$ cat src/rtl/bnn_neuron_bank_if.sv
`default_nettype none
// ============================================================================
// Module      : bnn_neuron_bank_if
// Description : Stream-in / result-out bundle for bnn_neuron_bank.
//               The master drives activations, weights, thresholds and the
//               result-side ready. The slave (the bank) drives in_ready and
//               the results.
// Revision    : 1.0 - initial release
// ============================================================================
interface bnn_neuron_bank_if #(
    parameter int PW       = 8,
    parameter int NN       = 4,
    parameter int THRESH_W = 16
);
    logic                   in_valid;
    logic                   in_ready;
    logic                   in_last;
    logic [PW-1:0]          x;
    logic [NN*PW-1:0]       w;
    logic [NN*THRESH_W-1:0] threshold;
    logic                   out_valid;
    logic                   out_ready;
    logic [NN-1:0]          y;
    logic [NN*THRESH_W-1:0] popcount_out;

    modport master (
        output in_valid, in_last, x, w, threshold, out_ready,
        input  in_ready, out_valid, y, popcount_out
    );

    modport slave (
        input  in_valid, in_last, x, w, threshold, out_ready,
        output in_ready, out_valid, y, popcount_out
    );
endinterface
`default_nettype wire

$ cat src/rtl/bnn_neuron_bank.sv
`default_nettype none
// ============================================================================
// Module      : bnn_neuron_bank
// Description : NN binary neurons sharing one streamed activation vector.
//               Stage 1 registers the per-neuron XNOR popcount of each beat.
//               Stage 2 accumulates with saturation and, on the last beat,
//               compares each sum against the threshold latched at that
//               vector's first beat.
//               Optional feature macro: BNN_NEURON_BANK_POPCOUNT_EN. When it
//               is defined, the final per-neuron sums are registered onto
//               popcount_out. When it is undefined, popcount_out is tied to 0.
// Revision    : 1.0 - initial release
// ============================================================================
module bnn_neuron_bank #(
    parameter int PW       = 8,
    parameter int NN       = 4,
    parameter int THRESH_W = 16
) (
    input  wire logic        clk,
    input  wire logic        rst,
    bnn_neuron_bank_if.slave bus
);
    localparam int c_PC_W  = $clog2(PW + 1);
    // One extra bit above the wider operand, so the raw sum can never wrap
    // before the clamp is applied.
    localparam int c_SUM_W = ((THRESH_W > c_PC_W) ? THRESH_W : c_PC_W) + 1;
    localparam logic [c_SUM_W-1:0] c_SAT =
        {{(c_SUM_W-THRESH_W){1'b0}}, {THRESH_W{1'b1}}};

    // Stage 1 state
    logic                            r_s1_valid;
    logic                            r_s1_last;
    logic                            r_s1_first;
    logic [NN-1:0][c_PC_W-1:0]       r_s1_pc;
    logic [NN*THRESH_W-1:0]          r_thr;
    logic                            r_first;

    // Stage 2 / output state
    logic [NN-1:0][THRESH_W-1:0]     r_acc;
    logic                            r_out_valid;
    logic [NN-1:0]                   r_y;

    // Combinational datapath
    logic                            w_stall;
    logic                            w_accept;
    logic                            w_s2_fire;
    logic [NN-1:0][PW-1:0]           w_match;
    logic [NN-1:0][c_PC_W-1:0]       w_pc;
    logic [NN-1:0][c_SUM_W-1:0]      w_wide;
    logic [NN-1:0][THRESH_W-1:0]     w_sum;
    logic [NN-1:0]                   w_y;

    assign w_stall      = r_out_valid && !bus.out_ready;
    assign bus.in_ready = !rst && !w_stall;
    assign w_accept     = bus.in_valid && bus.in_ready;
    assign w_s2_fire    = r_s1_valid && !w_stall;

    assign bus.out_valid = r_out_valid;
    assign bus.y         = r_y;

    // Per-neuron XNOR popcount of the incoming beat, plus the saturating
    // sum and threshold compare for the beat held in stage 1.
    always_comb begin
        w_match = '0;
        w_pc    = '0;
        w_wide  = '0;
        w_sum   = '0;
        w_y     = '0;
        for (int n = 0; n < NN; n++) begin
            w_match[n] = ~(bus.x ^ bus.w[n*PW +: PW]);
            for (int b = 0; b < PW; b++) begin
                w_pc[n] = w_pc[n] + c_PC_W'(w_match[n][b]);
            end
            // The first beat of a vector ignores whatever the accumulator
            // holds, so no separate clear cycle is needed between vectors.
            w_wide[n] = (r_s1_first ? c_SUM_W'(0) : c_SUM_W'(r_acc[n]))
                      + c_SUM_W'(r_s1_pc[n]);
            w_sum[n]  = (w_wide[n] > c_SAT) ? {THRESH_W{1'b1}}
                                            : w_wide[n][THRESH_W-1:0];
            w_y[n]    = (w_sum[n] >= r_thr[n*THRESH_W +: THRESH_W]);
        end
    end

    // Stage 1: capture the beat's popcounts and flags. The threshold is
    // captured only on a vector's first beat. Everything holds while the
    // output is stalled.
    always_ff @(posedge clk) begin
        if (rst) begin
            r_s1_valid <= 1'b0;
            r_s1_last  <= 1'b0;
            r_s1_first <= 1'b0;
            r_s1_pc    <= '0;
            r_thr      <= '0;
            r_first    <= 1'b1;
        end else if (!w_stall) begin
            r_s1_valid <= w_accept;
            if (w_accept) begin
                r_s1_pc    <= w_pc;
                r_s1_last  <= bus.in_last;
                r_s1_first <= r_first;
                r_first    <= bus.in_last;
                if (r_first) begin
                    r_thr <= bus.threshold;
                end
            end
        end
    end

    // Stage 2: accumulate non-last beats. A last beat clears the
    // accumulators, ready for the next vector.
    always_ff @(posedge clk) begin
        if (rst) begin
            r_acc <= '0;
        end else if (w_s2_fire) begin
            for (int n = 0; n < NN; n++) begin
                r_acc[n] <= r_s1_last ? '0 : w_sum[n];
            end
        end
    end

    // Result register: a new load takes priority over retirement, so a
    // load and a retire in the same cycle give back-to-back results.
    always_ff @(posedge clk) begin
        if (rst) begin
            r_out_valid <= 1'b0;
            r_y         <= '0;
        end else if (w_s2_fire && r_s1_last) begin
            r_out_valid <= 1'b1;
            r_y         <= w_y;
        end else if (bus.out_ready) begin
            r_out_valid <= 1'b0;
        end
    end

`ifdef BNN_NEURON_BANK_POPCOUNT_EN
    logic [NN*THRESH_W-1:0] r_pc_out;

    // Final per-neuron sums, loaded together with y.
    always_ff @(posedge clk) begin
        if (rst) begin
            r_pc_out <= '0;
        end else if (w_s2_fire && r_s1_last) begin
            r_pc_out <= w_sum;
        end
    end

    assign bus.popcount_out = r_pc_out;
`else
    assign bus.popcount_out = '0;
`endif

endmodule
`default_nettype wire

$ cat src/flat_wrapper.sv
// flat-port wrapper written by rule: the top's interface ports become plain ports
module bnn_neuron_bank_flat 
#(
    parameter int PW       = 8,
    parameter int NN       = 4,
    parameter int THRESH_W = 16
)
  (clk, rst, bus_in_valid, bus_in_last, bus_x, bus_w, bus_threshold, bus_out_ready, bus_in_ready, bus_out_valid, bus_y, bus_popcount_out);
  bnn_neuron_bank_if #(.PW(PW), .NN(NN), .THRESH_W(THRESH_W)) bus_i ();
  input  wire logic clk;
  input  wire logic rst;
  input wire logic [$bits(bus_i.in_valid)-1:0] bus_in_valid;
  input wire logic [$bits(bus_i.in_last)-1:0] bus_in_last;
  input wire logic [$bits(bus_i.x)-1:0] bus_x;
  input wire logic [$bits(bus_i.w)-1:0] bus_w;
  input wire logic [$bits(bus_i.threshold)-1:0] bus_threshold;
  input wire logic [$bits(bus_i.out_ready)-1:0] bus_out_ready;
  output wire logic [$bits(bus_i.in_ready)-1:0] bus_in_ready;
  output wire logic [$bits(bus_i.out_valid)-1:0] bus_out_valid;
  output wire logic [$bits(bus_i.y)-1:0] bus_y;
  output wire logic [$bits(bus_i.popcount_out)-1:0] bus_popcount_out;
  assign bus_i.in_valid = bus_in_valid;
  assign bus_i.in_last = bus_in_last;
  assign bus_i.x = bus_x;
  assign bus_i.w = bus_w;
  assign bus_i.threshold = bus_threshold;
  assign bus_i.out_ready = bus_out_ready;
  assign bus_in_ready = bus_i.in_ready;
  assign bus_out_valid = bus_i.out_valid;
  assign bus_y = bus_i.y;
  assign bus_popcount_out = bus_i.popcount_out;
  bnn_neuron_bank #(.PW(PW), .NN(NN), .THRESH_W(THRESH_W)) u_core (.clk(clk), .rst(rst), .bus(bus_i));
endmodule
$ cat config.mk
export PLATFORM = asap7
export DESIGN_NAME = bnn_neuron_bank_flat
export DESIGN_NICKNAME = d
export VERILOG_FILES = /design/src/rtl/bnn_neuron_bank_if.sv /design/src/rtl/bnn_neuron_bank.sv /design/src/flat_wrapper.sv
export SDC_FILE = /design/constraint.sdc
export NUM_CORES = 1
export LEC_CHECK = 0
export ABC_CLOCK_PERIOD_IN_PS = 1830
export BUFFER_PORTS_ARGS = -buffer_cell BUFx2_ASAP7_75t_R
export CAP_MARGIN = 0
export CORE_MARGIN = 1.2
export CORE_UTILIZATION = 40
export CORNER = TC
export CTS_CLUSTER_DIAMETER = 5
export CTS_CLUSTER_SIZE = 25
export DETAILED_ROUTE_END_ITERATION = 6
export PLACE_DENSITY = 0.72
export SYNTH_ARGS = -nofsm -noshare
export SYNTH_HDL_FRONTEND = slang
export SYNTH_SLANG_ARGS = --single-unit
$ cat constraint.sdc
# times in ps, capacitances in fF
create_clock -name clk -period 1830 [get_ports clk]
set_input_delay 366 -clock clk [delete_from_list [all_inputs] [get_ports clk]]
set_output_delay 366 -clock clk [all_outputs]
set_load 2 [all_outputs]
==> reports/results.tsv, run 1 <==
metric	value	unit
status	complete, no violations	
R2R Setup Slk	1155	ps
clk sink count	153	
fraction of layout cells with a size suffix above 1	42.1	%
starting density of the core	40.5	%
Max Root-Sink Buffers	2	
R2R cell count	13	
CTS Buf Count	17	
cts hold-fix bufs	0	
synthesis warning total	1	
DR vias/cell	7.66	
Antenna Cells	0	
slew of the pin with the lowest slew margin	276	ps
hold_ws	74.5	ps
I/O pin count	179	
First-pass DRT Iterations	4	
top post-synthesis cells by area	DFFHQNx1, XNOR2x2, OA211x2, BUFx2, NAND2x1	
Die H	22.8	um
CTS resizes	0	
reg2reg end	u_core.bus.y[1]	
Die W	22.8	um
largest area contributor in the netlist	DFFHQNx1	
fin cells	1563	
Placed Cells	1531	
die area	521	um^2
Nets	1526	
static leakage	163	nW
hold depth	2	
Max Freq	1190	MHz
vias in the first global route	11000	
Max-slew headroom	13.6	%
CP Data Required Time	1464	ps
Hold EP	u_core.r_acc[60]	
setup bufs post-CTS	0	
Cell Pwr Density	1680	nW/um^2
CTS tree	done	
#FFs+latches synth	153	
DP Area	172	um^2
drt initial violations	259	
Tmin final	838	ps
post-synthesis average cell area	0.124	um^2
routed len/inst	2.25	um
Port Buffers	114	
routed wire length	3520	um
Final Hold Fails	0	
HP Class	reg2reg	
Syn Inst Count	1344	
CTS Root Cell	BUFx4	
DP Wirelength	2540	um
GRT Overall Usage	8.03	%
Crit. End Element	output pin	
Floorplan Core Area	412	um^2
Main synth FF type	DFFHQNx1	
Syn-to-layout area delta	6.28	%
final setup TNS	0	ps
CP Max Fanout	15	
Max Cap Viol	0	
ANT nets after route	0	
DRC violations left	0	
number of distinct library cells after synthesis	46	
Max H-tree Level	4	
critical path data arrival time	472	ps
crit start category	primary input	
Final Skew	6.80	ps
fin crit share	45.8	%
RSZ-0062 raised after global routing	no	
ys async rst share	0	%
Cell Area, Synth	167	um^2
clk slew on worst S/H paths	15	ps
Seq/Total Area, Yosys	26.7	%
remaining global-route overflow	0	
Slew Limit Fails	0	
Post-Layout Inst Area	177	um^2
final setup violation count	0	
reg2reg start	u_core.r_s1_first	
# rows	75	
Synth top area share	26.7	%
via count	12000	
Hold Startpoint	u_core.r_acc[60]	
Placer Congestion	0.568	
first-pass GRT wire length	5540	um
largest net degree at the start of global routing	96	
peak supply drop	716	uV
Crit Path Category	in2out	
latest clock arrival within the worst-skew pair	89	ps
## final cells by class
class	count	area, um^2
Sequential cell	153	44.6
Clock buffer	26	5.38
Inverter	114	5.07
Timing Repair Buffer	119	8.75
Tap cell	150	4.37
Multi-Input combinational cell	931	106
Tie cell	64	2.80
Clock inverter	6	0.554
Fill cell	2014	235
## registers in the layout, indices dropped and copies added, names as in the netlist
| register | flops |
|---|---|
| u_core.r_first | 1 |
| u_core.r_s1_first | 1 |
| u_core.r_acc | 64 |
| u_core.r_thr | 64 |
| u_core.r_s1_last | 1 |
| u_core.bus.y | 4 |
| u_core.r_s1_pc | 16 |
| u_core.r_s1_valid | 1 |
| u_core.bus.out_valid | 1 |
## worst max path at each step
stage	slack (ps)	start	end	depth (start not counted)
after floorplan	1049	bus_out_ready	bus_in_ready	2
after global placement	964	rst	u_core.r_thr[29]	5
after detailed placement	963	rst	u_core.r_thr[30]	5
after CTS	993	rst	bus_in_ready	3
after global routing	985	rst	bus_in_ready	3
final	992	rst	bus_in_ready	3
## cell usage in the layout, fill, tap and decap left out, types with 4 or more instances in the layout
master | synthesis | final
NOR3x1 | 6 | 6
AO22x1 | 38 | 38
OR2x2 | 28 | 28
BUFx10 | 0 | 18
INVx1 | 113 | 112
BUFx2 | 136 | 118
AOI211x1 | 6 | 6
OA31x2 | 7 | 7
AO32x1 | 9 | 9
OAI22x1 | 12 | 12
AND3x1 | 23 | 23
NOR2x1 | 35 | 35
TIELOx1 | 1 | 64
AO221x1 | 11 | 11
OR3x1 | 59 | 59
OA22x2 | 4 | 4
XNOR2x2 | 90 | 90
MAJx2 | 20 | 20
BUFx3 | 2 | 5
FAx1 | 17 | 17
DFFHQNx1 | 153 | 152
AND5x1 | 7 | 7
OAI21x1 | 22 | 22
AOI22x1 | 5 | 5
INVx3 | 0 | 4
AOI21x1 | 11 | 11
XOR2x2 | 21 | 21
OA21x2 | 54 | 54
NAND2x1 | 107 | 107
OR4x1 | 26 | 26
AO21x1 | 64 | 64
OR5x1 | 10 | 10
NAND3x1 | 4 | 4
AND4x1 | 15 | 15
OA211x2 | 104 | 104
AND2x2 | 99 | 99
## stage by stage
step	setup WS, ps	power (W)	util, %
2_1_floorplan	1049	0.000191	-
6_report	992	0.000299	43.0
3_5_place_dp	963	0.000198	41.6
5_1_grt	985	0.000307	43.0
4_1_cts	993	0.000300	43.0
3_3_place_gp	964	0.000197	41.6
## synthesized netlist by cell type, drive strengths merged, types with 10 or more instances
cell type / instances
OAI22: 12
OR3: 59
AND3: 24
AND2: 99
AND4: 15
OR2: 28
XNOR2: 93
OA21: 54
NAND2: 107
INV: 114
OA211: 104
AO221: 11
FA: 17
DFFHQN: 153
AO22: 39
XOR2: 21
OAI21: 22
MAJ: 20
AO21: 65
BUF: 145
AOI21: 11
OR4: 26
OR5: 10
NOR2: 35
## logic make-up (layout without fill, tap and decap cells)
group	count (synthesis)	in the layout	share of synthesized area [%]
AO/OA/AOI/OAI	360	360	25.7
XOR/XNOR	114	114	11.0
adder cells (fa/ha/maj)	37	37	3.65
buffers and inverters	259	265	9.83
flip-flops	153	153	26.7
other	1	64	0.0262
AND/OR/NAND/NOR	420	420	23.1
## per-layer routing
layer / vias to the layer above / track usage, % / wire length (um)
M1: 4637 / - / -
M2: 6571 / 19.3 / 1480
M3: 665 / 15.2 / 1620
M4: 105 / 2.70 / 329
M5: 0 / 1.88 / 94
M6: 0 / 0 / 0
M7: - / 0 / 0
## critical path: stages
cell	delay, ps
BUFx2	45
NOR2x1	28
BUFx2	28
## report_power, final
group	internal [W]	switching, W
sequential	0.000108	0.00000687
combinational	0.0000413	0.0000383
clock	0.0000629	0.0000413
Note: power is estimated with default switching activity, not from simulation.
==> inputs of run 2 (changes only) <==
--- a/config.mk
+++ b/config.mk
@@ -5,7 +5,8 @@
 export SDC_FILE = /design/constraint.sdc
 export NUM_CORES = 1
 export LEC_CHECK = 0
-export ABC_CLOCK_PERIOD_IN_PS = 1830
+export ABC_AREA = 1
+export ABC_CLOCK_PERIOD_IN_PS = 730
 export BUFFER_PORTS_ARGS = -buffer_cell BUFx2_ASAP7_75t_R
 export CAP_MARGIN = 0
 export CORE_MARGIN = 1.2
@@ -14,7 +15,7 @@
 export CTS_CLUSTER_DIAMETER = 5
 export CTS_CLUSTER_SIZE = 25
 export DETAILED_ROUTE_END_ITERATION = 6
-export PLACE_DENSITY = 0.72
+export PLACE_DENSITY = 0.73
 export SYNTH_ARGS = -nofsm -noshare
 export SYNTH_HDL_FRONTEND = slang
 export SYNTH_SLANG_ARGS = --single-unit
==> constraint.sdc (replaced) <==
# times in ps, capacitances in fF
create_clock -name clk -period 730 [get_ports clk]
set_input_delay 146 -clock clk [delete_from_list [all_inputs] [get_ports clk]]
set_output_delay 146 -clock clk [all_outputs]
set_load 2 [all_outputs]
==> run 2 against run 1 <==
Wire length up 18%. Cell count up 25%. Critical path depth up 13. Synthesized cell count up 25%. Clock skew up 0.58 ps. First-iteration DRC count down 30%. Sequential share of layout area down 4.1 points. Via count up 13%. Register-to-register slack worse by 1000 ps. Die area up 16%. Cell area up 20%. Synthesized area up 18%. Critical endpoint is now u_core.bus.y[0]. Highest routed layer unchanged.
==> reports/results.tsv, run 2 <==
metric	value	unit
Max-slew headroom	30.9	%
GRT Overall Usage	8.41	%
CP Data Required Time	794	ps
RSZ-0062 raised after global routing	no	
DR vias/cell	6.96	
Crit Path Category	reg2reg	
Net Sw Power	0.000270	W
Final Hold Fails	0	
largest net degree at the start of global routing	84	
Floorplan Core Area	483	um^2
first-pass GRT wire length	6680	um
Pint	0.000616	W
#FFs+latches synth	153	
Regs by FF count	u_core.r_acc x64, u_core.r_thr x64, u_core.r_s1_pc x16	
Syn-to-layout area delta	7.95	%
critical path data arrival time	653	ps
Placer Congestion	0.580	
clk slew on worst S/H paths	14	ps
Net Sw Frac	30.5	%
routed len/inst	2.14	um
wire length on M2	1650	um
CTS tree	done	
final setup violation count	0	
DRC violations left	0	
fraction of layout cells with a size suffix above 1	30.2	%
Gate power share	26.9	%
clk sink count	153	
clock network fraction of total power	40.7	%
status	complete, no violations	
HP Class	reg2reg	
Cell Area, Synth	197	um^2
post-synthesis average cell area	0.117	um^2
# rows	81	
hold_ws	53.0	ps
static leakage	196	nW
Nets	1897	
fin cells	1946	
fin crit share	80.7	%
vias in the first global route	13000	
M3 wire len	2020	um
peak supply drop	2110	uV
latest clock arrival within the worst-skew pair	81	ps
CTS resizes	0	
starting density of the core	40.7	%
DP Wirelength	3190	um
Antenna Cells	0	
Max Cap Viol	0	
commonest non-fill, non-tap cell in the layout	INVx1	
top-count cell post-synth	INVx1	
setup bufs post-CTS	0	
list of most frequent post-synthesis cells	INVx1, NOR2x1, NAND2x1	
Main synth FF type	DFFHQNx1	
routed wire length	4170	um
Max Freq	1700	MHz
largest area contributor in the netlist	DFFHQNx1	
Syn Inst Count	1686	
most frequent cells in the layout	INVx1, NOR2x1, NAND2x1	
First-pass DRT Iterations	3	
total power	0.000886	W
CTS Root Cell	BUFx8	
number of distinct library cells after synthesis	43	
CP Max Fanout	41	
Slew Limit Fails	0	
synthesis warning total	1	
ys async rst share	0	%
cts hold-fix bufs	0	
top post-synthesis cells by area	DFFHQNx1, NOR2x1, OAI21x1, NAND2x1, AOI21x1	
routed length on M4	380	um
Crit. End Element	flip-flop	
via count	13600	
remaining global-route overflow	0	
I/O pin count	179	
Die H	24.6	um
Final Skew	7.38	ps
Cell Pwr Density	4170	nW/um^2
Synth top area share	22.7	%
die area	604	um^2
Seq pwr share	32.4	%
Die W	24.6	um
final setup TNS	0	ps
Placed Cells	1914	
slew of the pin with the lowest slew margin	221	ps
Max H-tree Level	4	
drt initial violations	181	
ANT nets after route	0	
Max Root-Sink Buffers	2	
CTS Buf Count	17	
crit start category	flip-flop	
Port Buffers	114	
Seq/Total Area, Yosys	22.7	%
Tmin final	589	ps
## run 2: layout make-up
cell class | instances | area [um^2]
inverter | 247 | 11.0
tap | 162 | 4.72
timing repair buffer | 124 | 9.36
clock inverter | 7 | 0.860
multi-input combinational | 1164 | 131
sequential | 153 | 44.6
tie | 64 | 2.80
fill | 2404 | 271
clock buffer | 25 | 7.98
## run 2: worst paths after layout
kind	startpoint	to	slack (ps)	cells past startpoint
setup / recovery	u_core.r_s1_first	u_core.bus.y[0]	141	16
hold / removal	u_core.r_s1_pc[12]	u_core.r_s1_pc[12]	53	1
setup reg to reg	u_core.r_s1_first	u_core.bus.y[0]	141	16
hold reg to reg	u_core.r_s1_pc[12]	u_core.r_s1_pc[12]	53	1
## run 2: routing by layer
metal	share of wire (%)	vias up	track usage, %
M5	2.8	0	2.07
M6	0	0	0
M3	49	616	17.2
M2	39	7386	18.9
M4	9.1	111	2.74
M7	0	-	0
M1	-	5437	-
## run 2: metrics by stage
step | setup slack [ps] | util, % | area, um^2
6_report | 141 | 44.0 | 212
5_1_grt | 120 | 44.0 | 212
4_1_cts | 146 | 44.0 | 212
3_5_place_dp | 144 | 42.1 | 204
3_3_place_gp | 144 | 42.1 | 204
2_1_floorplan | 241 | - | 200
## run 2: kinds of logic after synthesis
logic type,synth area share [%]
other,0.0222
adder cells (fa/ha/maj),2.36
flip-flops,22.7
AND/OR/NAND/NOR,29.4
AO/OA/AOI/OAI,26.5
XOR/XNOR,8.32
buffers and inverters,10.7
## run 2: power by group through the flow
stage / Clock (W) / Sequential [W] / Combinational [W]
after floorplan: 0 / 0.000292 / 0.000216
after global placement: 0 / 0.000294 / 0.000236
after detailed placement: 0 / 0.000294 / 0.000239
after CTS: 0.000363 / 0.000287 / 0.000239
after global routing: 0.000372 / 0.000287 / 0.000251
final: 0.000360 / 0.000287 / 0.000239
## run 2: critical path, stage by stage (launching register included)
cell and delay (ps):
DFFHQNx2 66, BUFx6f 44, NAND2x1 44, NOR2x1 34
FAx1 44, NOR3x1 32, AOI21x1 29, NOR2x1 24
NAND3x1 77, OAI21x1 60, NOR2x2 23, NAND2x1 14
AOI21x1 20, NAND2x1 14, OAI21x1 15, NAND2x1 12
AOI21x1 12
==> inputs of run 3 (changes only) <==
--- a/config.mk
+++ b/config.mk
@@ -6,7 +6,7 @@
 export NUM_CORES = 1
 export LEC_CHECK = 0
 export ABC_AREA = 1
-export ABC_CLOCK_PERIOD_IN_PS = 730
+export ABC_CLOCK_PERIOD_IN_PS = 520
 export BUFFER_PORTS_ARGS = -buffer_cell BUFx2_ASAP7_75t_R
 export CAP_MARGIN = 0
 export CORE_MARGIN = 1.2
==> constraint.sdc (replaced) <==
# times in ps, capacitances in fF
create_clock -name clk -period 520 [get_ports clk]
set_input_delay 104 -clock clk [delete_from_list [all_inputs] [get_ports clk]]
set_output_delay 104 -clock clk [all_outputs]
set_load 2 [all_outputs]
==> run 3 against run 2 <==
Clock-buffer cell count shrank 3. Via count up 1.8%. Sequential cell count unchanged. Cell area grew 1.0%. Clock skew up 0.43 ps. Power rose by 37%. Critical path type unchanged. Critical endpoint is now u_core.bus.y[1]. Largest power group unchanged.
==> reports/results.tsv, run 3 (synthesis gave the netlist of run 2 again) <==
metric	value	unit
First-pass DRT Iterations	4	
Die H	24.6	um
status	complete, no violations	
fraction of layout cells with a size suffix above 1	31.3	%
largest net degree at the start of global routing	56	
Seq pwr share	33.3	%
first-pass GRT wire length	6680	um
remaining global-route overflow	0	
Crit. End Element	flip-flop	
CTS Root Cell	BUFx8	
Final Skew	7.81	ps
peak supply drop	2540	uV
Floorplan Core Area	483	um^2
Syn-to-layout area delta	9.04	%
Placed Cells	1928	
GRT Overall Usage	8.44	%
clk sink count	153	
Gate power share	28.1	%
CP peak stage delay	73	ps
Pint	0.000825	W
Die W	24.6	um
Antenna Cells	0	
Placer Congestion	0.572	
CTS Buf Count	17	
die area	604	um^2
Critical path buffers and inverters	4	
drt initial violations	207	
delay-heaviest family, CP	simple AND/OR/NAND/NOR gates	
I/O pin count	179	
Critical Path, Cell by Cell	BUFx6f, BUFx6f, NAND2x1, INVx1, FAx1, NOR3x1, NAND2x1, AOI21x1, NAND2x2, NOR2x2, INVx4, OAI21x1, XOR2x2, AOI21x1, NAND2x1, NOR2x1, NAND2x1, AOI21x1	
Max Freq	2000	MHz
Max Root-Sink Buffers	2	
via count	13800	
M3 wire len	2060	um
critical path data arrival time	565	ps
Net Sw Power	0.000383	W
Final Hold Fails	0	
Regs by FF count	u_core.r_acc x64, u_core.r_thr x64, u_core.r_s1_pc x16	
HP Class	in2reg	
routed len/inst	2.15	um
Port Buffers	114	
cts hold-fix bufs	0	
crit start category	flip-flop	
critical path's slowest cell	DFFHQNx2	
Cell Pwr Density	5630	nW/um^2
wire length on M2	1670	um
slew of the pin with the lowest slew margin	155	ps
starting density of the core	40.7	%
# rows	81	
clock network fraction of total power	38.5	%
latest clock arrival within the worst-skew pair	82	ps
fin cells	1970	
DP Wirelength	3290	um
final setup violation count	0	
DR vias/cell	7.00	
Net Sw Frac	31.7	%
CP Max Fanout	9	
Max H-tree Level	4	
ANT nets after route	0	
routed length on M4	381	um
static leakage	200	nW
most frequent cells in the layout	INVx1, NOR2x1, NAND2x1	
Crit Path Category	reg2reg	
fin crit share	96.0	%
most used cell, CP	NAND2x1	
Slew Limit Fails	0	
Nets	1922	
commonest non-fill, non-tap cell in the layout	INVx1	
clk slew on worst S/H paths	16	ps
CTS tree	done	
vias in the first global route	13300	
DRC violations left	0	
CP Data Required Time	586	ps
Max-slew headroom	51.5	%
Tmin final	499	ps
RSZ-0062 raised after global routing	no	
Max Cap Viol	0	
Final Util	44.4	%
routed wire length	4230	um
==> run 3: changes by cell type in the layout (fill, tap and decap cells not counted), sizes merged <==
cell  before  now
BUF      149  171
INV      253  255
==> run 3: repair_timing <==
| item | CTS | global route |
|---|---|---|
| pin swaps | 0 | 4 |
| setup endpoints to repair | 1 | 4 |
| resized for setup | 1 | 2 |
| setup buffers | 3 | 8 |
| hold endpoints to repair | 0 | 0 |
==> run 3: layout make-up <==
| type | count | area [um^2] |
|---|---|---|
| Inverter | 247 | 11.0 |
| Tie cell | 64 | 2.80 |
| Tap cell | 162 | 4.72 |
| Clock buffer | 22 | 6.94 |
| Multi-Input combinational cell | 1164 | 131 |
| Clock inverter | 9 | 1.06 |
| Sequential cell | 153 | 44.6 |
| Timing Repair Buffer | 149 | 12.0 |
| Fill cell | 2332 | 268 |
==> run 3: path summary, 6_finish.rpt <==
path | start | endpoint | slack [ps] | cells after the start
max reg2reg | u_core.r_s1_first | u_core.bus.y[1] | 21 | 18
min | bus_threshold[12] | u_core.r_thr[12] | 45 | 2
min reg2reg | u_core.r_s1_pc[8] | u_core.r_s1_pc[8] | 53 | 1
max | u_core.r_s1_first | u_core.bus.y[1] | 21 | 18
==> run 3: per-layer routing <==
metal	GRT usage, %	up-vias	share of wire (%)
M7	0	-	0
M1	-	5483	-
M4	2.44	133	9.0
M2	19.4	7442	40
M6	0	0	0
M5	1.77	2	2.7
M3	17.3	729	49
==> run 3: worst register-to-register path: cells and delay by family, from the launching register on <==
| kind | cells | stage delay [ps] |
|---|---|---|
| and+or+nand+nor | 8 | 166 |
| buffers and inverters | 4 | 97 |
| AOI/OAI and AO/OA | 4 | 79 |
| DFF | 1 | 73 |
| xor gates and xnor gates | 1 | 36 |
| adders and majority gates | 1 | 34 |
==> run 3: power by group through the flow <==
| stage | clock (W) | combinational (W) | sequential (W) |
|---|---|---|---|
| detailed placement | 0 | 0.000337 | 0.000413 |
| floorplan | 0 | 0.000303 | 0.000410 |
| finish | 0.000466 | 0.000340 | 0.000403 |
| global route | 0.000482 | 0.000356 | 0.000404 |
| CTS | 0.000470 | 0.000340 | 0.000403 |
| global placement | 0 | 0.000333 | 0.000413 |
==> run 3: per-stage QoR <==
stage	hold slack (ps)	area (um^2)	worst slack, ps	setup TNS (ps)	total power (W)
floorplan	51.4	200	30.8	0	0.000713
global route	42.3	215	1.42	0	0.00124
detailed placement	53.4	205	-0.283	-0.283	0.000751
finish	45.2	215	20.9	0	0.00121
global placement	53.2	205	3.39	0	0.000746
CTS	42.5	214	14.0	0	0.00121
